## src/rtl/alu_button_cmd.sv

```systemverilog
// alu_button_cmd: synchronizes and debounces the add/sub buttons and issues one ALU command per press.
// Optional: define CMD_COUNT_EN to add the cmd_count output (accepted command counter, wraps at 256).
module alu_button_cmd #(
  parameter int DEBOUNCE_CYCLES = 1000000,
  parameter int CNT_W           = 20,
  parameter int DATA_W          = 4
) (
  input  logic              clock,
  input  logic              reset,
  input  logic [DATA_W-1:0] ra1,
  input  logic [DATA_W-1:0] ra2,
  input  logic              add_button,
  input  logic              sub_button,
  input  logic              cmd_ready,
  output logic              cmd_valid,
  output logic              cmd_op,
  output logic [DATA_W-1:0] cmd_a,
  output logic [DATA_W-1:0] cmd_b,
  output logic              busy
`ifdef CMD_COUNT_EN
  ,
  output logic [7:0]        cmd_count
`endif
);

  typedef enum logic [1:0] {
    IDLE,
    DEBOUNCE,
    ISSUE,
    HOLD
  } state_t;

  localparam logic [CNT_W-1:0] CNT_MAX =
    CNT_W'(DEBOUNCE_CYCLES - 1);

  state_t            state_q, state_d;
  logic [CNT_W-1:0]  cnt_q, cnt_d;
  logic              op_q, op_d;
  logic              add_q1, add_s;
  logic              sub_q1, sub_s;
  logic              sel_s;
  logic              cnt_max;
  logic              hs;
  logic              fire;
  logic              valid_d;
  logic              cop_d;
  logic [DATA_W-1:0] a_d, b_d;

  // Selected button level; op 0 tracks add, op 1 tracks sub.
  assign sel_s   = op_q ? sub_s : add_s;
  assign cnt_max = (cnt_q == CNT_MAX);
  assign hs      = cmd_valid & cmd_ready;
  assign fire    = (state_q == DEBOUNCE) & ~sel_s & cnt_max;
  assign busy    = (state_q != IDLE);

  // Two-flop synchronizers, released level is 1.
  always_ff @(posedge clock or posedge reset) begin
    if (reset) begin
      add_q1 <= 1'b1;
      add_s  <= 1'b1;
      sub_q1 <= 1'b1;
      sub_s  <= 1'b1;
    end else begin
      add_q1 <= add_button;
      add_s  <= add_q1;
      sub_q1 <= sub_button;
      sub_s  <= sub_q1;
    end
  end

  // State, counter, op and command registers.
  always_ff @(posedge clock or posedge reset) begin
    if (reset) begin
      state_q   <= IDLE;
      cnt_q     <= '0;
      op_q      <= 1'b0;
      cmd_valid <= 1'b0;
      cmd_op    <= 1'b0;
      cmd_a     <= '0;
      cmd_b     <= '0;
    end else begin
      state_q   <= state_d;
      cnt_q     <= cnt_d;
      op_q      <= op_d;
      cmd_valid <= valid_d;
      cmd_op    <= cop_d;
      cmd_a     <= a_d;
      cmd_b     <= b_d;
    end
  end

  // Next state and debounce counter.
  always_comb begin
    state_d = state_q;
    cnt_d   = cnt_q;
    op_d    = op_q;
    unique case (state_q)
      IDLE: begin
        // Exactly one button low; simultaneous presses are dropped.
        if (add_s ^ sub_s) begin
          op_d    = add_s;
          cnt_d   = '0;
          state_d = DEBOUNCE;
        end
      end
      DEBOUNCE: begin
        if (sel_s)
          state_d = IDLE;
        else if (cnt_max)
          state_d = ISSUE;
        else
          cnt_d = cnt_q + CNT_W'(1);
      end
      ISSUE: begin
        if (cmd_ready) begin
          cnt_d   = '0;
          state_d = HOLD;
        end
      end
      HOLD: begin
        if (!sel_s)
          cnt_d = '0;
        else if (cnt_max)
          state_d = IDLE;
        else
          cnt_d = cnt_q + CNT_W'(1);
      end
    endcase
  end

  // Command outputs: capture switches on issue, drop valid on handshake.
  always_comb begin
    valid_d = cmd_valid;
    cop_d   = cmd_op;
    a_d     = cmd_a;
    b_d     = cmd_b;
    if (fire) begin
      valid_d = 1'b1;
      cop_d   = op_q;
      a_d     = ra1;
      b_d     = ra2;
    end else if (hs) begin
      valid_d = 1'b0;
    end
  end

`ifdef CMD_COUNT_EN
  // Accepted command counter, wraps naturally.
  always_ff @(posedge clock or posedge reset) begin
    if (reset)
      cmd_count <= 8'd0;
    else if (hs)
      cmd_count <= cmd_count + 8'd1;
  end
`endif

endmodule

```

## config.mk

```make
export PLATFORM = ihp-sg13g2
export DESIGN_NAME = alu_button_cmd
export DESIGN_NICKNAME = d
export VERILOG_FILES = /design/src/rtl/alu_button_cmd.sv
export SDC_FILE = /design/constraint.sdc
export NUM_CORES = 1
export LEC_CHECK = 0
export BUFFER_PORTS_ARGS = -buffer_cell sg13g2_buf_2
export CORE_MARGIN = 20
export CORE_UTILIZATION = 62
export DETAILED_ROUTE_END_ITERATION = 8
export PLACE_DENSITY = 0.92
export SKIP_CTS_REPAIR_TIMING = 1
export SYNTH_ARGS = -nofsm -noshare
export SYNTH_HDL_FRONTEND = slang
export SYNTH_SLANG_ARGS = --single-unit
export TNS_END_PERCENT = 20
```

## constraint.sdc

```tcl
create_clock -name clock -period 2.1 [get_ports clock]
set_clock_uncertainty 0.05 [all_clocks]
set_input_delay 0.21 -clock clock [delete_from_list [all_inputs] [get_ports clock]]
set_output_delay 0.21 -clock clock [all_outputs]
set_load 0.05 [all_outputs]
```

# ---- Yosys cells after proc, flatten, opt, wreduce, memory -nomap -nowiden
# Index checks and enable logic that the tools add are counted.
dict set report op_classes {
  addsub 1
  n_mul 0
  div_mod_pow 0
  magnitude_cmp 0
  n_eq_ne 10
  shift 0
  n_mux 16
  n_bitwise 5
  reduce_logical 6
}
# cell n
set op_table {}
lappend op_table {{20-bit 2-to-1 mux} 5}
lappend op_table {{20-bit case mux with 4 select lines} 1}
lappend op_table {{20-bit by 1-bit adder with 20-bit output, second input constant} 1}
lappend op_table {{20-bit equality test, second input constant} 1}
lappend op_table {{2-bit 2-to-1 mux} 6}
lappend op_table {{2-bit inequality test, second input constant} 5}
lappend op_table {{2-bit case mux with 4 select lines} 1}
lappend op_table {{5-bit AND reduction} 1}
lappend op_table {{2-bit equality test, second input constant} 2}
lappend op_table {{2-bit nonzero test} 2}
lappend op_table {{1-bit AND} 3}
lappend op_table {{1-bit 2-to-1 mux} 3}
lappend op_table {{3-bit inequality test, second input constant} 1}
lappend op_table {{3-bit AND reduction} 1}
lappend op_table {{2-bit by 1-bit equality test with 1-bit output, second input constant} 1}
lappend op_table {{2-bit zero test} 1}
lappend op_table {{2-bit AND reduction} 1}
lappend op_table {{1-bit inverter} 1}
lappend op_table {{1-bit bitwise XOR} 1}
dict set report totals {
  ff_bits 37
  latch_bits 0
  ramBits 0
  mem_bits_ro 0
  out_inout_bits 11
  memories 0
}

# ---- Logic depth before layout (Yosys ltp)
# Gate-level depths: netlist (run 1).
dict set report depth {
  depth_word 5
  ltp_mapped 7
  ltp_nobuf 5
}

# ---- Least setup slack after synthesis (run 1)
# OpenSTA, ideal clock, no wires.
dict set report synth_timing {
  kind {register to register}
  start {reg state_q[0]}
  end {reg cnt_q[19]}
  t_arrival_ps 1065
  t_required_ps 1928
  setup_slack_ps 863
  stages_incl_launch_ff 7
  n_path_buf 1
  synth_period_minus_slack_ps 1237
  path_cell_list {dfrbpq_1 > buf_16 > nor2b_1 > o21ai_1 > nand4_1 > nor3_2 > mux2_1}
}
dict set report synth_between {
  elab_chain_len 3
  word_cells_on_any_way 9
  classes_between {6 x eq/ne; 1 x mux; 2 x reduce/logical}
}
# item line
set synth_lines {}
lappend synth_lines {{start: declaration} 36} ;# state_t state_q, state_d;
lappend synth_lines {{start signal: assignment} 82} ;# state_q <= state_d;
lappend synth_lines {{2-bit by 1-bit equality test with 1-bit output (tied with other cells)} 97} ;# unique case (state_q)
lappend synth_lines {{2-bit inequality test (no source line)} --}
lappend synth_lines {{3-bit AND reduction (no source line)} --}
lappend synth_lines {{end signal: assignment} 83} ;# cnt_q <= cnt_d;
lappend synth_lines {{end: declaration} 37} ;# logic [CNT_W-1:0] cnt_q, cnt_d;
# Several ways; a longest one is shown, not always the timed one.
# A chain may end at the register's enable or synchronous reset.

# ---- Worst setup path after layout (run 1)
dict set report layout_timing {
  start {reg cnt_q[0]}
  end {reg cnt_q[13]}
}
dict set report layout_between {
  elab_chain_len 4
  word_cells_on_any_way 6
  classes_between {1 x add/sub; 1 x eq/ne; 4 x mux}
}
# item line
set layout_lines {}
lappend layout_lines {{20-bit by 1-bit adder with 20-bit output or 20-bit equality test (tied branches)} {112, 126, 51}}
lappend layout_lines {{20-bit 2-to-1 mux (*)} {109, 123}}
lappend layout_lines {{20-bit 2-to-1 mux, on equally long branches} {121, 107}}
lappend layout_lines {{20-bit case mux with 4 select lines (*)} 97}
# Every way passes the cells marked *; elsewhere a longest branch is shown, timed or not. The select of a mux whose other input is x is not followed.

==> key figures, run 1 <==
Finish
  – Fin nets: 255
  – FILL cells: 245
  – Share of layout cells above drive strength 1: 15.6%
  – Syn-to-layout area delta: 9.56%
  – ANT cells: 0

Power and ir drop
  – Sw Ratio: 18.3%
  – Logic pwr share: 8.9%
  – Leakage power: 116 nW
  – VDD IR max: 2360 µV
  – Clk pwr share: 22.1%
  – Flop pwr share: 69.1%
  – Int Pwr: 1.19 mW
  – PwrDens: 378 mW/mm²
  – Net Switching: 0.268 mW

Clock tree
  – CTS tree: done
  – CTS Buf Count: 9
  – Reg clk slew, reported paths: 0.04 ns
  – CTS Root Cell: buf_4
  – Maximum buffer depth of the clock tree: 2
  – Clock sinks: 37
  – H-tree levels: 3
  – Clock Latency Late Sink: 0.22 ns

STA
  – Max Fclk: 646 MHz
  – TNS Setup: 0 ns
  – Max-slew violations: 0
  – Max-fanout violation count: 0
  – Fin crit share: 73.7%
  – Worst slew pin tran: 0.388 ns
  – Unrepaired setup endpoints after global routing: no
  – Hold Violations, Final: 0
  – Hold WS: 0.0414 ns
  – Max-slew headroom: 84.5%
  – Setup violations, final: 0
  – Tmin final: 1.55 ns

Detailed routing
  – Remaining DRCs: 0
  – DR WL/cell: 23.9 µm
  – Routed wire length: 5800 µm
  – Final ANT Viol Nets: 0
  – Metal4 wire length: 239 µm
  – Max Used Layer: Metal4
  – Vias after detailed routing: 1,575
  – Initial DRC Count: 152
  – Metal2 wire length: 3260 µm
  – Vias per cell: 6.48
  – Drt pass-1 iters: 4
  – Metal3 Wirelength: 2300 µm

Global routing
  – Initial antenna violation count: 0
  – Remaining global-route overflow: 0
  – Largest net degree at the start of global routing: 9
  – Total Routing Usage GR: 6.26%
  – Vias in the first global route: 1,494
  – First-pass GRT wire length: 9370 µm

Floorplanning
  – # Taps: 0
  – Site row count: 19
  – Die W: 115 µm
  – Core area: 0.00538 mm²
  – Starting Density: 65.7%
  – Vert. Die Dim: 115 µm
  – # IOs: 24
  – DIE AREA: 0.0133 mm²

Setup path
  – CP max-delay cell: nand4_1
  – CP bufs+invs: 0
  – CP Launch Type: flop
  – Crit-path max cell delay: 0.37 ns
  – RR Startpoint: cnt_q[0]
  – Critical Path RT: 2.15 ns
  – Crit Path Class: reg -> reg
  – Delay-heaviest family, CP: simple AND/OR/NAND/NOR gates
  – Critical path fanouts, max: 7
  – Critical path endpoint category: flop
  – Worst Setup SP: cnt_q[0]
  – Critical-path cell list: nand3_1 -> nor3_2 -> nand4_1 -> or3_1 -> a21oi_1
  – WP data arrival: 1.60 ns

Synth
  – Post-synth top area cell: dfrbpq_1
  – Synth Warn #: 1
  – Most frequent cell after synthesis: dfrbpq_1
  – Synth Flop Type: dfrbpq_1
  – Post-synthesis average cell area: 17.3 µm²
  – Synth top area share: 51.3%
  – Count of state elements after synthesis: 37
  – Synth top cells by count: 37 x dfrbpq_1, 24 x o21ai_1, 17 x a21oi_1
  – Post-synthesis cell area: 0.00353 mm²
  – Register area share after synthesis: 51.3%
  – Synth top area cells: dfrbpq_1 51%, mux2_1 6.7%, o21ai_1 6.2%
  – Library cells used by synthesis: 32
  – Post-synthesis cell count: 204
  – Syn_nets: 217

Hold path
  – Hold wc startpoint: add_button
  – Hold crit path type: in -> reg

Job
  – Max cap viols: 0

Run status
  – Status: completed

Place
  – GPL Wtd Cong: 0.492
  – Hpwl dp: 4430 µm
  – Port bufs: 23
area by class of cell:
cell class,instances,area (µm²),share of cell area [%]
flip-flops and latches,37,1810,46.9
multi-input cells,147,1550,40.0
repair buffers,35,296,7.65
clock buffers,9,131,3.38
inverters,12,65.3,1.69
clock inverters,3,16.3,0.422
worst register-to-register path: stages (launching register included):
cell and delay (ns):
dfrbpq_1 0.24, nand3_1 0.28, nor3_2 0.17, nand4_1 0.37, or3_1 0.23, a21oi_1 0.08
placed cells by master, fill, tap and decap left out, drive strengths merged:
cell type,count
buf,44
dfrbpq,37
o21ai,24
a21oi,17
inv,15
nor2,15
nand2,15
mux2,13
nand4,10
or3,10
nor2b,7
nand3,7
nor3,6
and3,3
nor4,3
nand3b,3
a21o,3
nand2b,2
and2,2
or4,1
and4,1
a221oi,1
a22oi,1
xnor2,1
xor2,1
or2,1
logic make-up (layout without fill, tap and decap cells):
kind of cell | after synthesis | count (layout) | share of synthesized area (%)
compound gates | 46 | 46 | 12.3
xor+xnor | 2 | 2 | 0.822
buf+inv | 20 | 59 | 4.83
flops | 37 | 37 | 51.3
mux | 13 | 13 | 6.68
simple gates | 86 | 86 | 24.0
registers in the layout (all words and copies together) (netlist names):
| register | cells |
|---|---|
| sub_q1 | 1 |
| cmd_b | 4 |
| op_q | 1 |
| add_q1 | 1 |
| sub_s | 1 |
| cnt_q | 20 |
| cmd_op | 1 |
| state_q | 2 |
| cmd_a | 4 |
| add_s | 1 |
| cmd_valid | 1 |
routing by layer:
metal	global-route usage (%)	vias to the layer above
Metal5	0	-
Metal4	0	0
Metal3	8.40	54
Metal1	-	833
Metal2	17.9	688
power by group through the flow:
stage	clock (mW)	combinational (mW)	sequential [mW]
2_1_floorplan	0	0.0928	1.03
3_5_place_dp	0	0.129	1.02
4_1_cts	0.329	0.129	1.01
6_report	0.322	0.130	1.01
5_1_grt	0.365	0.141	1.01
3_3_place_gp	0	0.125	1.02
through the flow:
step	cells	total power, mW	cell area, µm²	utilization, %	worst slack, ns
6_report	243	1.46	3870	71.9	0.551
5_1_grt	243	1.52	3870	71.9	0.420
4_1_cts	243	1.47	3870	71.9	0.565
3_5_place_dp	231	1.15	3720	69.2	0.593
3_3_place_gp	231	1.14	3720	69.2	0.604
2_1_floorplan	204	1.12	3530	-	0.863
final timing paths:
check / cells past startpoint / endpoint / slack [ns]
worst max-delay path: 5 / cnt_q[13] / 0.55
worst max register to register: 5 / cnt_q[13] / 0.55
worst min register to register: 0 / add_s / 0.15
worst min-delay path: 2 / add_q1 / 0.04
max in group asynchronous: 4 / cmd_op / 1.23
min in group asynchronous: 2 / cnt_q[19] / 0.24
No activity file was read; power rests on OpenSTA's default activity.
==> run 2: changes to the inputs <==
--- a/config.mk
+++ b/config.mk
@@ -7,9 +7,9 @@
 export LEC_CHECK = 0
 export BUFFER_PORTS_ARGS = -buffer_cell sg13g2_buf_2
 export CORE_MARGIN = 20
-export CORE_UTILIZATION = 62
+export CORE_UTILIZATION = 58
 export DETAILED_ROUTE_END_ITERATION = 8
-export PLACE_DENSITY = 0.92
+export PLACE_DENSITY = 0.87
 export SKIP_CTS_REPAIR_TIMING = 1
 export SYNTH_ARGS = -nofsm -noshare
 export SYNTH_HDL_FRONTEND = slang
==> constraint.sdc (replaced) <==
create_clock -name clock -period 1.5 [get_ports clock]
set_clock_uncertainty 0.05 [all_clocks]
set_input_delay 0.15 -clock clock [delete_from_list [all_inputs] [get_ports clock]]
set_output_delay 0.15 -clock clock [all_outputs]
set_load 0.05 [all_outputs]
==> run 2 against run 1 <==
Final cell count up 3.7%. Global-route usage down 0.36 points. First-iteration DRC count down 40%. Register-to-register slack worse by 0.45 ns. Core utilization down 1.0 points. Worst setup slack worse by 0.45 ns. Flip-flop and latch count unchanged.
==> key figures, run 2 (synthesized netlist as in run 1, its figures left out) <==
Run status
  – Status: completed

STA
  – Unrepaired setup endpoints after global routing: no
  – Fin crit share: 93.1% (+19 points)
  – TNS Setup: 0 ns (unchanged)
  – Max-fanout violation count: 0 (unchanged)
  – PnR worst setup slack: 0.103 ns (-0.449 ns)
  – Hold Violations, Final: 0 (unchanged)
  – Max Fclk: 716 MHz (+11%)
  – Max-slew violations: 0 (unchanged)
  – Max-slew headroom: 85.8% (+1.3 points)
  – Setup violations, final: 0 (unchanged)
  – Tmin final: 1.40 ns (-0.151 ns)
  – Worst slew pin tran: 0.356 ns (-0.0323 ns)

Place
  – Dpl ws: 0.121 ns (-0.473 ns)
  – GPL Wtd Cong: 0.453 (-7.9%)
  – Port bufs: 23 (unchanged)
  – Hpwl dp: 4440 µm (+0.20%)
  – Post-DP Area: 0.00378 mm² (+1.6%)

Floorplanning
  – Vert. Die Dim: 118 µm (+2.2%)
  – Die W: 118 µm (+2.2%)
  – Starting Density: 63.2% (-2.4 points)
  – # Taps: 0 (unchanged)
  – # IOs: 24 (unchanged)
  – Core area: 0.00558 mm² (+3.8%)
  – Site row count: 19 (unchanged)
  – DIE AREA: 0.0139 mm² (+4.5%)

Detailed routing
  – Remaining DRCs: 0 (unchanged)
  – Final ANT Viol Nets: 0 (unchanged)
  – Routed wire length: 5770 µm (-0.59%)
  – Vias after detailed routing: 1,582 (+0.44%)
  – Metal2 wire length: 3440 µm (+5.5%)
  – Vias per cell: 6.28 (-3.1%)
  – Metal4 wire length: 99 µm (-59%)
  – Metal3 Wirelength: 2230 µm (-3.3%)
  – Drt pass-1 iters: 4 (unchanged)
  – DR WL/cell: 22.9 µm (-4.1%)
  – Initial DRC Count: 91 (-40%)

Finish
  – Biggest regs: cnt_q: 20 flops, cmd_a: 4 flops, cmd_b: 4 flops
  – Most frequent cells in the layout: 37 x dfrbpq_1, 24 x o21ai_1, 23 x buf_2, 18 x buf_1, 17 x a21oi_1
  – Share of layout cells above drive strength 1: 15.5% (-0.16 points)
  – Syn-to-layout area delta: 12.1%
  – Most common cell after layout, fill and taps aside: dfrbpq_1
  – ANT cells: 0 (unchanged)
  – Fin nets: 264 (+3.5%)
  – Max reg flops: 20 (unchanged)
  – Post-route cell area: 0.00396 mm² (+2.3%)
  – Reg with most FFs: cnt_q

Clock tree
  – CTS tree: done
  – Clock Latency Late Sink: 0.22 ns (about the same)
  – Reg clk slew, reported paths: 0.04 ns (about the same)
  – CTS Buf Count: 9 (unchanged)
  – Clock sinks: 37 (unchanged)
  – Maximum buffer depth of the clock tree: 2 (unchanged)
  – H-tree levels: 3 (unchanged)
  – CTS Root Cell: buf_4

Setup path
  – Worst reg2reg path depth: 5 (unchanged)
  – RR Startpoint: cnt_q[0]
  – Critical path endpoint category: flop
  – CP Launch Type: flop
  – R2R setup slack: 0.10 ns (-0.45 ns)
  – Critical Path RT: 1.55 ns (-0.60 ns)
  – Critical-path cell list: and3_1 -> nand4_1 -> or4_1 -> buf_1 -> mux2_1
  – Critical path fanouts, max: 7 (unchanged)
  – FF-to-FF End: cmd_a[3]
  – Delay-heaviest family, CP: simple AND/OR/NAND/NOR gates
  – Worst Setup SP: cnt_q[0]
  – CP max-delay cell: or4_1
  – Crit Path Class: reg -> reg
  – CP bufs+invs: 1 (+1)
  – WP data arrival: 1.45 ns (-0.15 ns)
  – Crit-path max cell delay: 0.27 ns (-0.10 ns)

Global routing
  – Total Routing Usage GR: 5.90% (-0.36 points)
  – Initial antenna violation count: 0 (unchanged)
  – Largest net degree at the start of global routing: 9 (unchanged)
  – Vias in the first global route: 1,519 (+1.7%)
  – First-pass GRT wire length: 9090 µm (-3.0%)
  – Remaining global-route overflow: 0 (unchanged)

Hold path
  – Hold path depth: 2 (unchanged)
  – Hold EP: cmd_valid
  – Hold crit path type: in -> reg
  – Hold wc startpoint: cmd_ready

Power and ir drop
  – Leakage power: 125 nW (+8.4%)
  – VDD IR max: 5740 µV (+140%)
  – PwrDens: 516 mW/mm² (+37%)

Job
  – Max cap viols: 0 (unchanged)
==> run 2: cell types whose count changed in the layout (fill, tap and decap cells not counted), sizes merged <==
cell	before	now
dlygate4sd3	0	2
buf	44	51
==> run 2: where the power goes <==
part | switching, mW | total, mW | internal (mW)
logic | 0.112 | 0.185 | 0.0727
registers | 0.0342 | 1.41 | 1.38
clock network | 0.220 | 0.445 | 0.226
==> run 2: worst register-to-register path, stage by stage (launching register included) <==
cell and delay, ns:
dfrbpq_1 0.24, and3_1 0.16, nand4_1 0.24, or4_1 0.27, buf_1 0.16, mux2_1 0.17
==> run 2: stage by stage <==
| step | utilization, % | power [mW] | hold WS (ns) | instances |
|---|---|---|---|---|
| floorplan | - | 1.57 | 0.134 | 204 |
| global placement | 67.7 | 1.60 | 0.134 | 238 |
| detailed placement | 67.7 | 1.61 | 0.137 | 238 |
| CTS | 70.3 | 2.05 | -0.0254 | 250 |
| global route | 70.9 | 2.11 | 0.0479 | 252 |
| finish | 70.9 | 2.04 | 0.0598 | 252 |
==> run 2: worst max path at each step <==
stage | to | slack (ns) | depth (start not counted)
global placement | cmd_a[3] | 0.17 | 5
floorplan | cnt_q[19] | 0.26 | 6
detailed placement | cmd_op | 0.12 | 5
finish | cmd_a[3] | 0.10 | 5
CTS | cmd_a[3] | 0.10 | 5
global route | cnt_q[11] | 0.005 | 6
==> run 2: final cells by class <==
type	count	area (µm²)
clock buffer	9	131
clock inverter	3	16.3
fill	251	1630
inverter	12	65.3
multi-input combinational	147	1550
sequential	37	1810
timing repair buffer	44	386
==> run 2: routing by layer <==
layer	track usage [%]	vias to the layer above	share of wire, %
Metal4	0	0	1.7
Metal1	-	852	-
Metal2	16.1	707	60
Metal3	8.45	23	39
Metal5	0	-	0
==> run 3: changes to the inputs <==
--- a/config.mk
+++ b/config.mk
@@ -6,10 +6,13 @@
 export NUM_CORES = 1
 export LEC_CHECK = 0
 export BUFFER_PORTS_ARGS = -buffer_cell sg13g2_buf_2
+export CELL_PAD_IN_SITES_DETAIL_PLACEMENT = 2
+export CELL_PAD_IN_SITES_GLOBAL_PLACEMENT = 2
+export CORE_ASPECT_RATIO = 1.75
 export CORE_MARGIN = 20
-export CORE_UTILIZATION = 58
+export CORE_UTILIZATION = 39
 export DETAILED_ROUTE_END_ITERATION = 8
-export PLACE_DENSITY = 0.87
+export PLACE_DENSITY = 0.86
 export SKIP_CTS_REPAIR_TIMING = 1
 export SYNTH_ARGS = -nofsm -noshare
 export SYNTH_HDL_FRONTEND = slang
==> run 3 against run 2 <==
First-iteration DRC count fell by 22%. Clock power rose by 6.5%. Global-route usage fell by 0.094 points. Critical path type unchanged. Largest cell class unchanged.
==> key figures, run 3 (synthesized netlist as in run 1, its figures left out) <==
Finish
  – Biggest regs: cnt_q: 20 flops, cmd_a: 4 flops, cmd_b: 4 flops
  – Reg with most FFs: cnt_q
  – Fin nets: 265 (+0.38%)
  – Share of layout cells above drive strength 1: 17.8% (+2.3 points)
  – Final Util: 46.1% (-25 points)
  – ANT cells: 0 (unchanged)
  – Most frequent cells in the layout: 37 x dfrbpq_1, 27 x buf_2, 24 x o21ai_1, 17 x a21oi_1
  – Filler-free cell count of the finished design: 253 (+0.40%)
  – Most common cell after layout, fill and taps aside: dfrbpq_1
  – Post-route cell area: 0.00398 mm² (+0.64%)
  – Max reg flops: 20 (unchanged)
  – Syn-to-layout area delta: 12.8%

Run status
  – Status: completed

Setup path
  – FF-to-FF End: cnt_q[0]
  – Crit Path Class: reg -> reg
  – Critical path endpoint category: flop
  – Critical Path Sink: cnt_q[0]
  – WP depth: 7 (+2)
  – CP Launch Type: flop
  – Critical path fanouts, max: 7 (unchanged)
  – Critical-path cell list: and3_1 -> nand4_1 -> buf_1 -> nor3_2 -> buf_2 -> nor2b_1 -> o21ai_1
  – RR Startpoint: cnt_q[0]
  – Delay-heaviest family, CP: simple AND/OR/NAND/NOR gates
  – Worst Setup SP: cnt_q[0]
  – WP data arrival: 1.47 ns (+0.02 ns)
  – R2R setup slack: 0.08 ns (-0.02 ns)
  – CP bufs+invs: 2 (+1)
  – Critical Path RT: 1.55 ns (about the same)
  – CP max-delay cell: dfrbpq_1
  – Crit-path max cell delay: 0.25 ns (-0.02 ns)
  – Worst reg2reg path depth: 7 (+2)

Power and ir drop
  – Design Power: 2.09 mW (+2.1%)
  – Leakage power: 301 nW (+140%)
  – VDD IR max: 3920 µV (-32%)
  – PwrDens: 523 mW/mm² (+1.4%)

Detailed routing
  – Final ANT Viol Nets: 0 (unchanged)
  – Vias per cell: 6.50 (+3.6%)
  – DR WL/cell: 28.5 µm (+25%)
  – Routed wire length: 7220 µm (+25%)
  – Initial DRC Count: 71 (-22%)
  – Drt pass-1 iters: 4 (unchanged)
  – Vias after detailed routing: 1,645 (+4.0%)
  – Remaining DRCs: 0 (unchanged)

STA
  – Max-slew headroom: 90.5% (+4.7 points)
  – Max-fanout violation count: 0 (unchanged)
  – Fin crit share: 94.7% (+1.6 points)
  – Setup violations, final: 0 (unchanged)
  – Max-slew violations: 0 (unchanged)
  – Worst slew pin tran: 0.237 ns (-0.118 ns)
  – PnR worst setup slack: 0.0788 ns (-0.0242 ns)
  – Hold Violations, Final: 0 (unchanged)
  – TNS Setup: 0 ns (unchanged)
  – Tmin final: 1.42 ns (+0.0242 ns)
  – Max Fclk: 704 MHz (-1.7%)
  – Hold WS: 0.0358 ns (-0.0240 ns)

Place
  – Hpwl dp: 5370 µm (+21%)
  – Cells after DPL: 239 (+0.42%)
  – Post-DP Area: 0.00380 mm² (+0.53%)
  – Dpl ws: 0.0459 ns (-0.0749 ns)
  – GPL Wtd Cong: 0.480 (+5.9%)
  – Port bufs: 23 (unchanged)

Clock tree
  – Reg clk slew, reported paths: 0.04 ns (about the same)
  – CTS Root Cell: buf_4
  – Maximum buffer depth of the clock tree: 2 (unchanged)
  – CTS Buf Count: 9 (unchanged)
  – CTS tree: done
  – H-tree levels: 3 (unchanged)
  – Clock sinks: 37 (unchanged)
  – Clock Latency Late Sink: 0.24 ns (+0.02 ns)

Global routing
  – Remaining global-route overflow: 0 (unchanged)
  – Total Routing Usage GR: 5.80% (-0.094 points)
  – Vias in the first global route: 1,760 (+16%)
  – Initial antenna violation count: 0 (unchanged)
  – Largest net degree at the start of global routing: 9 (unchanged)
  – First-pass GRT wire length: 11,600 µm (+28%)

Job
  – Max cap viols: 0 (unchanged)

Floorplanning
  – Starting Density: 40.8% (-22 points)
  – # Taps: 0 (unchanged)
  – Core area: 0.00865 mm² (+55%)
  – Vert. Die Dim: 166 µm (+41%)
  – Site row count: 32 (+13)
  – # IOs: 24 (unchanged)
  – Die W: 112 µm (-5.2%)
  – DIE AREA: 0.0186 mm² (+33%)

Hold path
  – Hold wc startpoint: cmd_ready
  – Hold crit path type: in -> reg
run 3: cell count changes in the layout (fill, tap and decap cells not counted):
| cell | change |
|---|---|
| buf_4 | +1 |
| buf_2 | +4 |
| nand2_1 | -1 |
| buf_1 | -4 |
| nand2_2 | +1 |
run 3: how the worst min path moves through the flow:
stage                     end  cells after the start
global placement        sub_s                      0
CTS                    sub_q1                      2
floorplan               add_s                      0
finish              cmd_valid                      2
detailed placement      add_s                      0
global route        cmd_valid                      2
run 3: cell type report:
type	count	area (µm²)
clock buffer	9	131
clock inverter	3	16.3
fill	578	4670
inverter	12	65.3
multi-input combinational	147	1550
sequential	37	1810
timing repair buffer	45	408
run 3: worst reg2reg max path, delay by kind of cell (launching register included):
kind | cells | stage delay [ns]
buf+inv | 2 | 0.31
simple gates | 4 | 0.58
flops | 1 | 0.25
compound gates | 1 | 0.10
run 3: routing by layer:
layer / global-route usage, % / routed length [µm] / share of wire (%)
Metal5: 0 / 0 / 0
Metal3: 6.73 / 2430 / 34
Metal2: 17.8 / 4730 / 65
Metal4: 0 / 64 / 0.89
run 3: where the power goes:
group          internal (mW)  total [mW]  switching, mW
clock                  0.226       0.474          0.248
sequential              1.38        1.42         0.0373
combinational         0.0736       0.197          0.123
total                   1.68        2.09          0.408
